[src/rtl/led_strip_tx.sv]
// led_strip_tx: WS2812-class NRZ transmitter taking 24-bit RGB pixels over valid/ready.
// Define LED_TX_UNDERRUN_EN to abort a frame once a mid-frame gap outlasts the latch interval.
module led_strip_tx #(
    parameter int NUM_PIXELS = 8,
    parameter int BIT_CYC    = 63,
    parameter int T0H_CYC    = 20,
    parameter int T1H_CYC    = 40,
    parameter int RESET_CYC  = 15000
) (
    input  logic        clk,
    input  logic        rst_n,
    input  logic [23:0] pixel_in,
    input  logic        pixel_valid,
    output logic        pixel_ready,
    output logic        dout,
    output logic        busy,
    output logic        frame_done,
    output logic        underrun
);
    localparam int CW = $clog2(BIT_CYC) + 1;
    localparam int GW = $clog2(RESET_CYC) + 1;
    localparam int PW = $clog2(NUM_PIXELS) + 1;
    localparam logic [CW-1:0] CYC_LAST = CW'(BIT_CYC - 1);
    localparam logic [CW-1:0] T0H = CW'(T0H_CYC);
    localparam logic [CW-1:0] T1H = CW'(T1H_CYC);
    localparam logic [GW-1:0] GAP_LAST = GW'(RESET_CYC - 1);
    localparam logic [GW-1:0] GAP_MAX = GW'(RESET_CYC);
    localparam logic [PW-1:0] PIX_NUM = PW'(NUM_PIXELS);
    typedef enum logic [1:0] {IDLE, SEND, WAIT, LATCH} state_t;
    state_t state, state_n;
    logic [23:0] sh, sh_n;
    logic [4:0] bit_cnt, bit_n;
    logic [CW-1:0] cyc_cnt, cyc_n;
    logic [PW-1:0] pix_cnt, pix_n;
    logic [GW-1:0] gap_cnt, gap_n;
    logic dout_n, done_n, urun_n, accept, bit_end, pix_end, last_pix;
    assign bit_end = cyc_cnt == CYC_LAST;
    assign pix_end = state == SEND && bit_end && bit_cnt == 5'd23;
    assign last_pix = pix_cnt + 1'b1 == PIX_NUM;
    assign pixel_ready = state == IDLE || state == WAIT || (pix_end && !last_pix);
    assign accept = pixel_valid && pixel_ready;
    assign busy = state != IDLE;
    always_comb begin
        state_n = state;
        sh_n = sh;
        bit_n = bit_cnt;
        cyc_n = cyc_cnt;
        pix_n = pix_cnt;
        gap_n = gap_cnt;
        done_n = 1'b0;
        urun_n = 1'b0;
        if (accept) begin
            state_n = SEND;
            sh_n = {pixel_in[15:8], pixel_in[23:16], pixel_in[7:0]};
            bit_n = '0;
            cyc_n = '0;
            gap_n = '0;
            pix_n = pix_end ? pix_cnt + 1'b1 : pix_cnt;
        end else begin
            case (state)
                SEND: begin
                    cyc_n = bit_end ? '0 : cyc_cnt + 1'b1;
                    if (bit_end) begin
                        sh_n = {sh[22:0], 1'b0};
                        bit_n = bit_cnt + 5'd1;
                    end
                    if (pix_end) begin
                        bit_n = '0;
                        gap_n = '0;
                        pix_n = pix_cnt + 1'b1;
                        state_n = last_pix ? LATCH : WAIT;
                    end
                end
                WAIT: begin
`ifdef LED_TX_UNDERRUN_EN
                    // strip has already latched the partial frame, so restart cleanly
                    if (gap_cnt == GAP_LAST) begin
                        urun_n = 1'b1;
                        pix_n = '0;
                        gap_n = '0;
                        state_n = IDLE;
                    end else begin
                        gap_n = gap_cnt + 1'b1;
                    end
`else
                    gap_n = gap_cnt == GAP_MAX ? gap_cnt : gap_cnt + 1'b1;
`endif
                end
                LATCH: begin
                    gap_n = gap_cnt == GAP_LAST ? '0 : gap_cnt + 1'b1;
                    if (gap_cnt == GAP_LAST) begin
                        done_n = 1'b1;
                        pix_n = '0;
                        state_n = IDLE;
                    end
                end
                default: ;
            endcase
        end
        // dout is registered from next-state values so it lines up with cyc_cnt
        dout_n = state_n == SEND && cyc_n < (sh_n[23] ? T1H : T0H);
    end
    always_ff @(posedge clk or negedge rst_n) begin
        if (!rst_n) begin
            state <= IDLE;
            sh <= '0;
            bit_cnt <= '0;
            cyc_cnt <= '0;
            pix_cnt <= '0;
            gap_cnt <= '0;
            dout <= 1'b0;
            frame_done <= 1'b0;
            underrun <= 1'b0;
        end else begin
            state <= state_n;
            sh <= sh_n;
            bit_cnt <= bit_n;
            cyc_cnt <= cyc_n;
            pix_cnt <= pix_n;
            gap_cnt <= gap_n;
            dout <= dout_n;
            frame_done <= done_n;
            underrun <= urun_n;
        end
    end
endmodule
[config.mk]
export PLATFORM = ihp-sg13g2
export DESIGN_NAME = led_strip_tx
export DESIGN_NICKNAME = d
export VERILOG_FILES = /design/src/rtl/led_strip_tx.sv
export SDC_FILE = /design/constraint.sdc
export NUM_CORES = 1
export LEC_CHECK = 0
export BUFFER_PORTS_ARGS = -buffer_cell sg13g2_buf_2
export CAP_MARGIN = 20
export CORE_MARGIN = 22
export CORE_UTILIZATION = 55
export DETAILED_ROUTE_END_ITERATION = 8
export GPL_ROUTABILITY_DRIVEN = 0
export PLACE_DENSITY = 0.77
export SLEW_MARGIN = 20
export SYNTH_ARGS = -nofsm -noshare
export SYNTH_HDL_FRONTEND = slang
export SYNTH_SLANG_ARGS = --single-unit
[constraint.sdc]
create_clock -name clk -period 3.42 [get_ports clk]
set_clock_uncertainty 0.2 [all_clocks]
set_input_delay 0 -clock clk [delete_from_list [all_inputs] [get_ports clk]]
set_output_delay 0 -clock clk [all_outputs]
set_load 0.1 [all_outputs]
Word level (Yosys, flattened, before mapping) --
Index checks and enable logic that the tools add are counted.
Operators by class: add/subtract/negate cells 4, order comparisons 1, equal/unequal tests 12, mux-type cells 28, reduce and logical (&&, ||, !) cells 19
Operator list (count):
- $mux W24 | 3
- $mux W15 | 4
- $pmux W15 S3 | 1
- $eq A15 B14 Y1 const B | 2
- $mux W7 | 3
- $mux W5 | 4
- $add A15 B1 Y15 const B | 1
- $mux W4 | 3
- $ne A3 B3 Y1 const B | 3
- $pmux W4 S2 | 1
- $add A7 B1 Y7 const B | 1
- $eq A7 B6 Y1 const B | 1
- $lt A7 B6 Y1 | 1
- $mux W2 | 3
- $mux W6 | 1
- $reduce_and A2 Y1 | 3
- $reduce_bool A2 Y1 | 3
- $reduce_bool A3 Y1 | 2
- $add A5 B1 Y5 const B | 1
- $eq A5 B5 Y1 const B | 1
- $logic_and A1 B1 Y1 | 5
- $add A4 B1 Y4 const B | 1
- $eq A2 B1 Y1 const B | 2
- $eq A2 B2 Y1 const B | 2
- other kinds (8) | 12
Word-level totals: bits in registers 59, input bits 27, output and inout port bits 5

Depth between registers and ports, before layout --
Gate-level depths: netlist of run 1.
word-level depth 10, mapped depth 9

Worst setup path after synthesis of run 1 --
OpenSTA, ideal clock, no wires.
path type register -> register, start register cyc_cnt[3], end register sh[14], setup time 0.123 ns, arrival 1.463 ns, required time 3.097 ns, setup slack 1.634 ns, cell stages (with the launch flop) 8, period minus slack after synthesis 1.786 ns, cells stage by stage dfrbpq_1 -> nand4_1 -> or4_1 -> o21ai_1 -> buf_4 -> nand2_2 -> buf_8 -> mux2_2
Between the ends: word-level cells in the longest chain between the ends 8
RTL lines:
- start, declared | line 33 | logic [CW-1:0] cyc_cnt, cyc_n;
- start signal, assigned | line 118 | cyc_cnt <= cyc_n;
- $eq A7 B6 Y1 * | line 37 | assign bit_end = cyc_cnt == CYC_LAST;
- $logic_and A1 B1 Y1 * (2 in a row) | line 38 | assign pix_end = state == SEND && bit_end && bit_cnt == 5'd23;
- $logic_and A1 B1 Y1 * | line 40 | assign pixel_ready = state == IDLE || state == WAIT || (pix_end && !last_pix);
- $logic_or A1 B1 Y1 * | line 40
- via pixel_ready | line 14 | output logic pixel_ready,
- $logic_and A1 B1 Y1 * | line 41 | assign accept = pixel_valid && pixel_ready;
- $reduce_bool A2 Y1 (no line)
- $reduce_and A2 Y1 (no line)
- end signal, assigned | line 116 | sh <= sh_n;
- end, declared | line 31 | logic [23:0] sh, sh_n;
The timed path passes the listed nets; every way through them passes the cells marked *. A chain may end at the register's enable or synchronous reset.

Worst setup path in the final report of run 1 --
start register cyc_cnt[2], end register sh[23]
Between the ends: word-level cells in the longest chain between the ends 7
RTL lines:
- $eq A7 B6 Y1 * | line 37
- $logic_and A1 B1 Y1 (2 in a row) | line 38
- $logic_and A1 B1 Y1 | line 40
- $logic_or A1 B1 Y1 | line 40
- $logic_and A1 B1 Y1 | line 41
- $mux W24 * | line 52 | if (accept) begin
- via sh_n[23] | line 31
The timed path passes the listed nets; every way through them passes the cells marked *. The select of a mux whose other input is x is not followed.

==> impl_metrics.tcl, run 1 <==
set metrics [dict create \
    clkLatencyLatePin_ns 0.33 \
    ys_warn_count 1 \
    syn_area_per_cell_um2 18.7 \
    rsz0062_at_grt "false" \
    grtUsageTotal_pct 6.47 \
    wl_metal2_um 5160 \
    synth_top_area_share_pct 51.2 \
    synthDistinctLibCells 36 \
    path_buf_inv 2 \
    ys.flop_type "dfrbpq_1" \
    min_period_ns 2.30 \
    metal3WireLength_um 4230 \
    hpwl_um 6790 \
    cp_cell_sequence "nand4_1 > nor3_1 > buf_1 > mux2_1 > nor2_1 > a21oi_1 > dlygate4sd3_1" \
    vdd_drop_max_mv 2.68 \
    finalMaxSlewViolations 0 \
    area_growth_pct 21.3 \
    grt_first_pass_wirelength_um 15600 \
    dieArea_um2 21100 \
    seqCellArea_um2 2890 \
    start_kind "register" \
    drive_gt1_share_pct 14.5 \
    critical_path.max_stage_delay_ns 0.42 \
    antenna_found_initial 0 \
    path_class "register to register" \
    crit_path_end_kind "register" \
    metal4_length_um 110 \
    final_common_cell "dfrbpq_1" \
    critPathMaxFanout 7 \
    n_fill_cell 428 \
    die_w_um 145 \
    dieHeight_um 145 \
    clk_path_buf_depth 2 \
    syn_area_um2 5650 \
    coreArea_um2 9910 \
    final_cell_mix "dfrbpq_1, mux2_1, dlygate4sd3_1" \
    grt_pass1_vias 2587 \
    wl_per_cell_um 24.2 \
    finalHoldViolCount 0 \
    pin_count 32 \
    num_rows 26 \
    synth_cells 302 \
    finalNonFillerCells 392 \
    violations "max-fanout violations" \
    cap_viol_max_count 0 \
    critPathTopFamily "simple AND/OR/NAND/NOR gates" \
    outcome "finished with violations" \
    diodes 0 \
    required_ns 3.43 \
    drtPass1Iterations 4 \
    ant_nets 0 \
    dp.cells 339 \
    clockRootBuffer "buf_4" \
    routed_via_density 6.27 \
    final-setup-viol-count 0 \
    wirelength_um 9500 \
    cts_buffers 17 \
    multi_input_area_um2 2530 \
    fin_crit_sh_pct 67.2 \
    drt_iter0_drc 120 \
    ys_seq_area_share_pct 51.2 \
    worst_pin_slew_ns 0.489 \
    synth_top_area_cell "dfrbpq_1" \
    cts_tree "built" \
    fanout_violations 1 \
    cts_sinks 59 \
    io_buffers 30 \
    drc_errors 0 \
    grt_remaining_overflow 0 \
    syn_nets 329 \
    taps 0 \
    holdWs_ns 0.0278 \
    powerDensity_nw_per_um2 241 \
    clock.fmax_mhz 435 \
    nets 416 \
    vias 2456 \
    fin_setup_tns_ns 0 \
    synth-seq-cells 59 \
    clk_pin_slew_ns 0.03 \
    utilization_pct 69.1 \
    synthTopCellsByArea "dfrbpq_1, mux2_1, nor2_1" \
    htreeDepth 4 \
    power.leakage_nw 246 \
    grt_max_degree 17 \
    max_slew_margin_pct 80.5 \
    hold_path.class "input port to register" \
    start_util_pct 57.0 \
    crit_slowest_cell "nor3_1" \
    postCtsSetupRepairBufs 0 \
    critPathArrivalTime_ns 2.31 \
]
state kept, by name (all words and copies together) (netlist names):
| register | count |
|---|---|
| bit_cnt | 5 |
| frame_done | 1 |
| state | 2 |
| sh | 24 |
| cyc_cnt | 7 |
| pix_cnt | 4 |
| gap_cnt | 15 |
| dout | 1 |
final timing paths:
kind	startpoint	endpoint	slack [ns]	depth (start not counted)
max	cyc_cnt[2]	sh[23]	1.12	7
min	pixel_in[6]	sh[6]	0.03	3
max reg2reg	cyc_cnt[2]	sh[23]	1.12	7
min reg2reg	gap_cnt[3]	gap_cnt[3]	0.12	2
max in group asynchronous	rst_n	gap_cnt[7]	2.26	5
min in group asynchronous	rst_n	sh[19]	0.06	2
timing repair:
action,in CTS,in global routing
hold buffers,31,0
endpoints found under the setup margin,0,0
gates resized for setup,0,0
endpoints found under the hold margin,77,0
layout make-up:
| cell class | instances | area share, % |
|---|---|---|
| sequential | 59 | 42.2 |
| multi-input combinational | 214 | 37.0 |
| timing repair buffer | 78 | 13.2 |
| clock buffer | 17 | 5.72 |
| inverter | 18 | 1.43 |
| clock inverter | 5 | 0.397 |
| tie | 1 | 0.106 |
layer usage:
metal | vias up | part of all wire [%] | GRT usage (%)
Metal1 | 1292 | - | -
Metal2 | 1126 | 54 | 16.1
Metal3 | 38 | 45 | 10.4
Metal4 | 0 | 1.2 | 0.0218
Metal5 | - | 0 | 0
power by group:
group | internal [W] | switching, W
Sequential | 0.000967 | 0.0000257
Clock | 0.000356 | 0.000199
Combinational | 0.0000547 | 0.0000464
Total | 0.00138 | 0.000271
stage by stage:
step	cell area (um^2)	worst slack [ns]	power, W
6_report	6850	1.12	0.00165
5_1_grt	6850	0.943	0.00170
4_1_cts	6850	1.14	0.00166
3_5_place_dp	5920	1.18	0.00108
3_3_place_gp	5920	1.28	0.00108
2_1_floorplan	5650	1.63	0.00105
kinds of logic (layout without fill, tap and decap cells):
family	after synthesis	after routing	share of synthesized area (%)
flip-flops	59	59	51.2
XOR/XNOR	15	15	3.86
other	1	1	0.129
AND/OR/NAND/NOR	108	108	18.0
buffers and inverters	28	118	3.82
AO/OA/AOI/OAI	45	45	8.06
multiplexers	46	46	14.9
cells in the mapped netlist, types with 5 or more instances:
| cell | instances |
|---|---|
| a21o_1 | 6 |
| a21oi_1 | 16 |
| a22oi_1 | 5 |
| and2_1 | 7 |
| dfrbpq_1 | 59 |
| inv_1 | 18 |
| mux2_1 | 41 |
| mux2_2 | 5 |
| nand2_1 | 16 |
| nand2b_1 | 7 |
| nand3_1 | 10 |
| nand3b_1 | 6 |
| nand4_1 | 9 |
| nor2_1 | 24 |
| nor3_1 | 7 |
| o21ai_1 | 15 |
| xnor2_1 | 8 |
| xor2_1 | 7 |
worst min-delay path, stage by stage:
cell	delay [ns]
dlygate4sd3_1	0.34
buf_2	0.07
mux2_1	0.08
Power figures use the tool's default switching activity.
==> inputs of run 2 (changes only) <==
--- a/config.mk
+++ b/config.mk
@@ -8,10 +8,10 @@
 export BUFFER_PORTS_ARGS = -buffer_cell sg13g2_buf_2
 export CAP_MARGIN = 20
 export CORE_MARGIN = 22
-export CORE_UTILIZATION = 55
+export CORE_UTILIZATION = 53
 export DETAILED_ROUTE_END_ITERATION = 8
 export GPL_ROUTABILITY_DRIVEN = 0
-export PLACE_DENSITY = 0.77
+export PLACE_DENSITY = 0.78
 export SLEW_MARGIN = 20
 export SYNTH_ARGS = -nofsm -noshare
 export SYNTH_HDL_FRONTEND = slang
==> constraint.sdc (replaced) <==
create_clock -name clk -period 2 [get_ports clk]
set_clock_uncertainty 0.2 [all_clocks]
set_input_delay 0 -clock clk [delete_from_list [all_inputs] [get_ports clk]]
set_output_delay 0 -clock clk [all_outputs]
set_load 0.1 [all_outputs]
==> run 2 against run 1 <==
The flow still finishes with violations (max-fanout violations). Non-clock buffer count increased by 4. Utilization decreased by 3.8 points. Wire length increased by 7.9%. Highest routed layer unchanged.
==> impl_metrics.tcl, run 2 (same netlist as run 1, synthesis figures left out) <==
set metrics [dict create \
    vdd_drop_max_mv 5.40 \
    critical_path.max_stage_delay_ns 0.29 \
    rr_endpoint "gap_cnt[14]" \
    powerDensity_nw_per_um2 413 \
    hpwl_um 7070 \
    total_power_w 0.00283 \
    hold_path_end "sh[0]" \
    drive_gt1_share_pct 14.4 \
    largest-register "sh" \
    dieHeight_um 147 \
    rrSetupSlack_ns 0.10 \
    n_fill_cell 473 \
    num_rows 27 \
    outcome "finished with violations" \
    critPathArrivalTime_ns 1.89 \
    start_kind "register" \
    coreArea_um2 10500 \
    hold_path.class "input port to register" \
    grt_first_pass_wirelength_um 16200 \
    seqCellArea_um2 2890 \
    drtPass1Iterations 4 \
    antenna_found_initial 0 \
    cp_cell_sequence "nand4_1 > buf_1 > nor4_2 > a21o_2 > nand4_1 > or4_1 > a21oi_1" \
    pin_count 32 \
    critPathTopFamily "simple AND/OR/NAND/NOR gates" \
    path_buf_inv 1 \
    wl_per_cell_um 25.9 \
    dp_slack_ns 0.164 \
    hold_path_startpoint "pixel_in[0]" \
    final_common_cell "dfrbpq_1" \
    routed_via_density 6.40 \
    die_w_um 147 \
    wirelength_um 10200 \
    cts_sinks 59 \
    grt_remaining_overflow 0 \
    final-setup-viol-count 0 \
    nets 420 \
    holdWs_ns 0.0244 \
    clock.fmax_mhz 527 \
    max_slew_margin_pct 87.2 \
    fin_setup_tns_ns 0 \
    path_class "register to register" \
    area_growth_pct 21.3 \
    io_buffers 30 \
    path_common_cell "nand4_1" \
    fanout_violations 1 \
    clockRootBuffer "buf_4" \
    finalHoldViolCount 0 \
    grt_pass1_vias 2542 \
    fin_crit_sh_pct 94.9 \
    required_ns 2.00 \
    start_util_pct 53.9 \
    clk_path_buf_depth 2 \
    crit_path_end_kind "register" \
    cap_viol_max_count 0 \
    cts_tree "built" \
    power.leakage_nw 281 \
    drc_errors 0 \
    worst_pin_slew_ns 0.321 \
    reg.largest.list "sh x24, gap_cnt x15, cyc_cnt x7" \
    critPathMaxFanout 6 \
    hold_depth 4 \
    cts_buffers 17 \
    timing.rr.start "cyc_cnt[3]" \
    taps 0 \
    finalMaxSlewViolations 0 \
    final_cell_mix "dfrbpq_1, mux2_1, buf_2" \
    htreeDepth 4 \
    grtUsageTotal_pct 6.87 \
    multi_input_area_um2 2530 \
    ant_nets 0 \
    vias 2535 \
    diodes 0 \
    grt_max_degree 17 \
    clk_pin_slew_ns 0.03 \
    dieArea_um2 21700 \
    largest_reg_flops 24 \
    r2r_cells 7 \
    fin_ws_ns 0.103 \
    rsz0062_at_grt "false" \
    drt_iter0_drc 197 \
    clkLatencyLatePin_ns 0.33 \
    min_period_ns 1.90 \
    violations "max-fanout violations" \
    crit_slowest_cell "nand4_1" \
    utilization_pct 65.3 \
]
[run 2: final cells by class]
type                    count  area share (%)
clock buffers              17            5.72
clock inverters             5           0.397
inverters                  18            1.43
repair buffers             82            13.1
tie cells                   1           0.106
flip-flops and latches     59            42.2
multi-input cells         214            37.0
[run 2: routing by layer]
layer | part of all wire (%) | wire [um] | track usage [%] | vias up
Metal5 | 0 | 0 | 0 | -
Metal4 | 4.0 | 407 | 0.108 | 0
Metal3 | 43 | 4440 | 10.3 | 80
Metal2 | 53 | 5400 | 18.1 | 1156
Metal1 | - | - | - | 1299
[run 2: worst reg2reg max path: stages (launching register included)]
cell      delay (ns)
dfrbpq_1        0.24
nand4_1         0.22
buf_1           0.13
nor4_2          0.18
a21o_2          0.17
nand4_1         0.29
or4_1           0.26
a21oi_1         0.08
[run 2: timing repair]
| action | in CTS | in global routing |
|---|---|---|
| setup buffers | 0 | 1 |
| setup endpoints to repair | 0 | 1 |
| endpoints found under the hold margin | 61 | 0 |
| gates resized for setup | 0 | 1 |
| hold buffers | 27 | 0 |
[run 2: report_power, final]
group | total [W] | internal (W) | switching, W
registers | 0.00170 | 0.00165 | 0.0000447
clock network | 0.000948 | 0.000608 | 0.000340
logic | 0.000178 | 0.0000942 | 0.0000836
total | 0.00283 | 0.00236 | 0.000468
[run 2: through the flow]
| step | instance area [um^2] | cells |
|---|---|---|
| 2_1_floorplan | 5650 | 302 |
| 3_3_place_gp | 5970 | 346 |
| 3_5_place_dp | 5970 | 346 |
| 4_1_cts | 6830 | 395 |
| 5_1_grt | 6850 | 396 |
| 6_report | 6850 | 396 |
[run 2: how the worst max path moves through the flow]
stage	startpoint	to	cells after the start
finish	cyc_cnt[3]	gap_cnt[14]	7
global route	cyc_cnt[3]	gap_cnt[14]	7
CTS	cyc_cnt[2]	pixel_ready	5
detailed placement	cyc_cnt[3]	sh[14]	6
global placement	cyc_cnt[3]	gap_cnt[14]	6
floorplan	cyc_cnt[3]	sh[14]	7
==> inputs of run 3 (changes only) <==
--- a/config.mk
+++ b/config.mk
@@ -8,10 +8,9 @@
 export BUFFER_PORTS_ARGS = -buffer_cell sg13g2_buf_2
 export CAP_MARGIN = 20
 export CORE_MARGIN = 22
-export CORE_UTILIZATION = 53
+export CORE_UTILIZATION = 50
 export DETAILED_ROUTE_END_ITERATION = 8
-export GPL_ROUTABILITY_DRIVEN = 0
-export PLACE_DENSITY = 0.78
+export PLACE_DENSITY = 0.74
 export SLEW_MARGIN = 20
 export SYNTH_ARGS = -nofsm -noshare
 export SYNTH_HDL_FRONTEND = slang
==> run 3 against run 2 <==
The run still ends with max-fanout violations unresolved. Worst setup slack worse by 0.027 ns. Cell area increased by 0.61%. Sequential power about the same. Non-clock buffer count rose by 3. Utilization decreased by 1.7 points. Critical path type unchanged. Largest power group unchanged.
==> impl_metrics.tcl, run 3 (same netlist as run 1, synthesis figures left out) <==
set metrics [dict create \
    die_w_um 150 \
    crit_path_end_kind "register" \
    power.leakage_nw 296 \
    place_congestion 0.457 \
    fanout_violations 1 \
    vias 2449 \
    final_common_cell "dfrbpq_1" \
    cts_tree "built" \
    finalHoldViolCount 0 \
    finalMaxSlewViolations 0 \
    wirelength_um 9840 \
    cap_viol_max_count 0 \
    taps 0 \
    grtUsageTotal_pct 6.13 \
    wl_per_cell_um 24.7 \
    nets 423 \
    grt_pass1_vias 2492 \
    n_fill_cell 512 \
    drc_errors 0 \
    htreeDepth 4 \
    clk_path_buf_depth 2 \
    hpwl_um 6950 \
    path_class "register to register" \
    drive_gt1_share_pct 15.8 \
    holdWs_ns 0.0289 \
    drtPass1Iterations 4 \
    clock.fmax_mhz 520 \
    final-setup-viol-count 0 \
    worst_pin_slew_ns 0.410 \
    hold_path.class "input port to asynchronous set/reset pin" \
    routed_via_density 6.14 \
    grt_remaining_overflow 0 \
    critPathArrivalTime_ns 1.94 \
    clkLatencyLatePin_ns 0.33 \
    start_util_pct 52.2 \
    reg.largest.list "sh x24, gap_cnt x15, cyc_cnt x7" \
    ant_nets 0 \
    required_ns 2.01 \
    rsz0062_at_grt "false" \
    final_cell_mix "dfrbpq_1, mux2_1, buf_2" \
    fin_setup_tns_ns 0 \
    outcome "finished with violations" \
    largest-register "sh" \
    critPathMaxFanout 8 \
    min_period_ns 1.92 \
    clockRootBuffer "buf_4" \
    max_slew_margin_pct 83.7 \
    vdd_drop_max_mv 3.85 \
    largest_reg_flops 24 \
    grt_first_pass_wirelength_um 15200 \
    drt_iter0_drc 124 \
    dieHeight_um 150 \
    pin_count 32 \
    utilization_pct 63.6 \
    area_growth_pct 22.0 \
    cts_buffers 17 \
    coreArea_um2 10800 \
    violations "max-fanout violations" \
    clk_pin_slew_ns 0.03 \
    start_kind "register" \
    cts_sinks 59 \
    num_rows 27 \
    grt_max_degree 17 \
    io_buffers 30 \
    diodes 0 \
    fin_crit_sh_pct 96.2 \
    antenna_found_initial 0 \
    powerDensity_nw_per_um2 410 \
    dieArea_um2 22600 \
]
-- run 3: worst paths after layout --
| kind | startpoint | end | slack, ns | cells past startpoint |
|---|---|---|---|---|
| hold / removal | rst_n | gap_cnt[12] | 0.03 | 2 |
| setup / recovery | cyc_cnt[2] | sh[0] | 0.08 | 7 |
| max in group asynchronous | rst_n | sh[8] | 0.95 | 5 |
| hold reg to reg | gap_cnt[3] | gap_cnt[3] | 0.10 | 2 |
| setup reg to reg | cyc_cnt[2] | sh[0] | 0.08 | 7 |
| min in group clk | pixel_in[12] | sh[20] | 0.03 | 3 |
-- run 3: stage by stage --
step	area [um^2]	total power, W	setup slack [ns]	std cells
after floorplan	5650	0.00179	0.214	302
after global placement	5990	0.00185	0.279	348
after detailed placement	5990	0.00185	0.214	348
after CTS	6870	0.00284	0.0278	398
after global routing	6890	0.00290	0.0200	399
final	6890	0.00282	0.0758	399
-- run 3: routing by layer --
metal	routed length (um)	GRT usage, %
Metal2	5510	15.7
Metal3	4160	9.60
Metal4	138	0
Metal5	35	0
-- run 3: report_power, final --
group          total (W)  internal, W  switching, W
logic           0.000177    0.0000950     0.0000817
registers        0.00170      0.00165     0.0000430
clock network   0.000948     0.000608      0.000339
total            0.00282      0.00236      0.000464
-- run 3: worst max-delay path: stages (launching register included) --
cell and delay (ns):
dfrbpq_1 0.24, nand4_1 0.20, or4_1 0.28, o21ai_1 0.20, and2_2 0.21, a22oi_1 0.07
dlygate4sd3_1 0.39, inv_1 0.03
-- run 3: final cells by class --
class / instances / area, um^2 / area share, %
Sequential cell: 59 / 2890 / 42.0
Tie cell: 1 / 7.26 / 0.105
Multi-Input combinational cell: 214 / 2540 / 36.9
Timing Repair Buffer: 85 / 933 / 13.5
Inverter: 18 / 98.0 / 1.42
Clock inverter: 5 / 27.2 / 0.395
Clock buffer: 17 / 392 / 5.69
-- run 3: what timing repair did --
item,CTS,global route
resized for setup,0,3
hold buffers,28,0
setup endpoints to repair,0,2
setup buffers,0,1
endpoints found under the hold margin,55,0
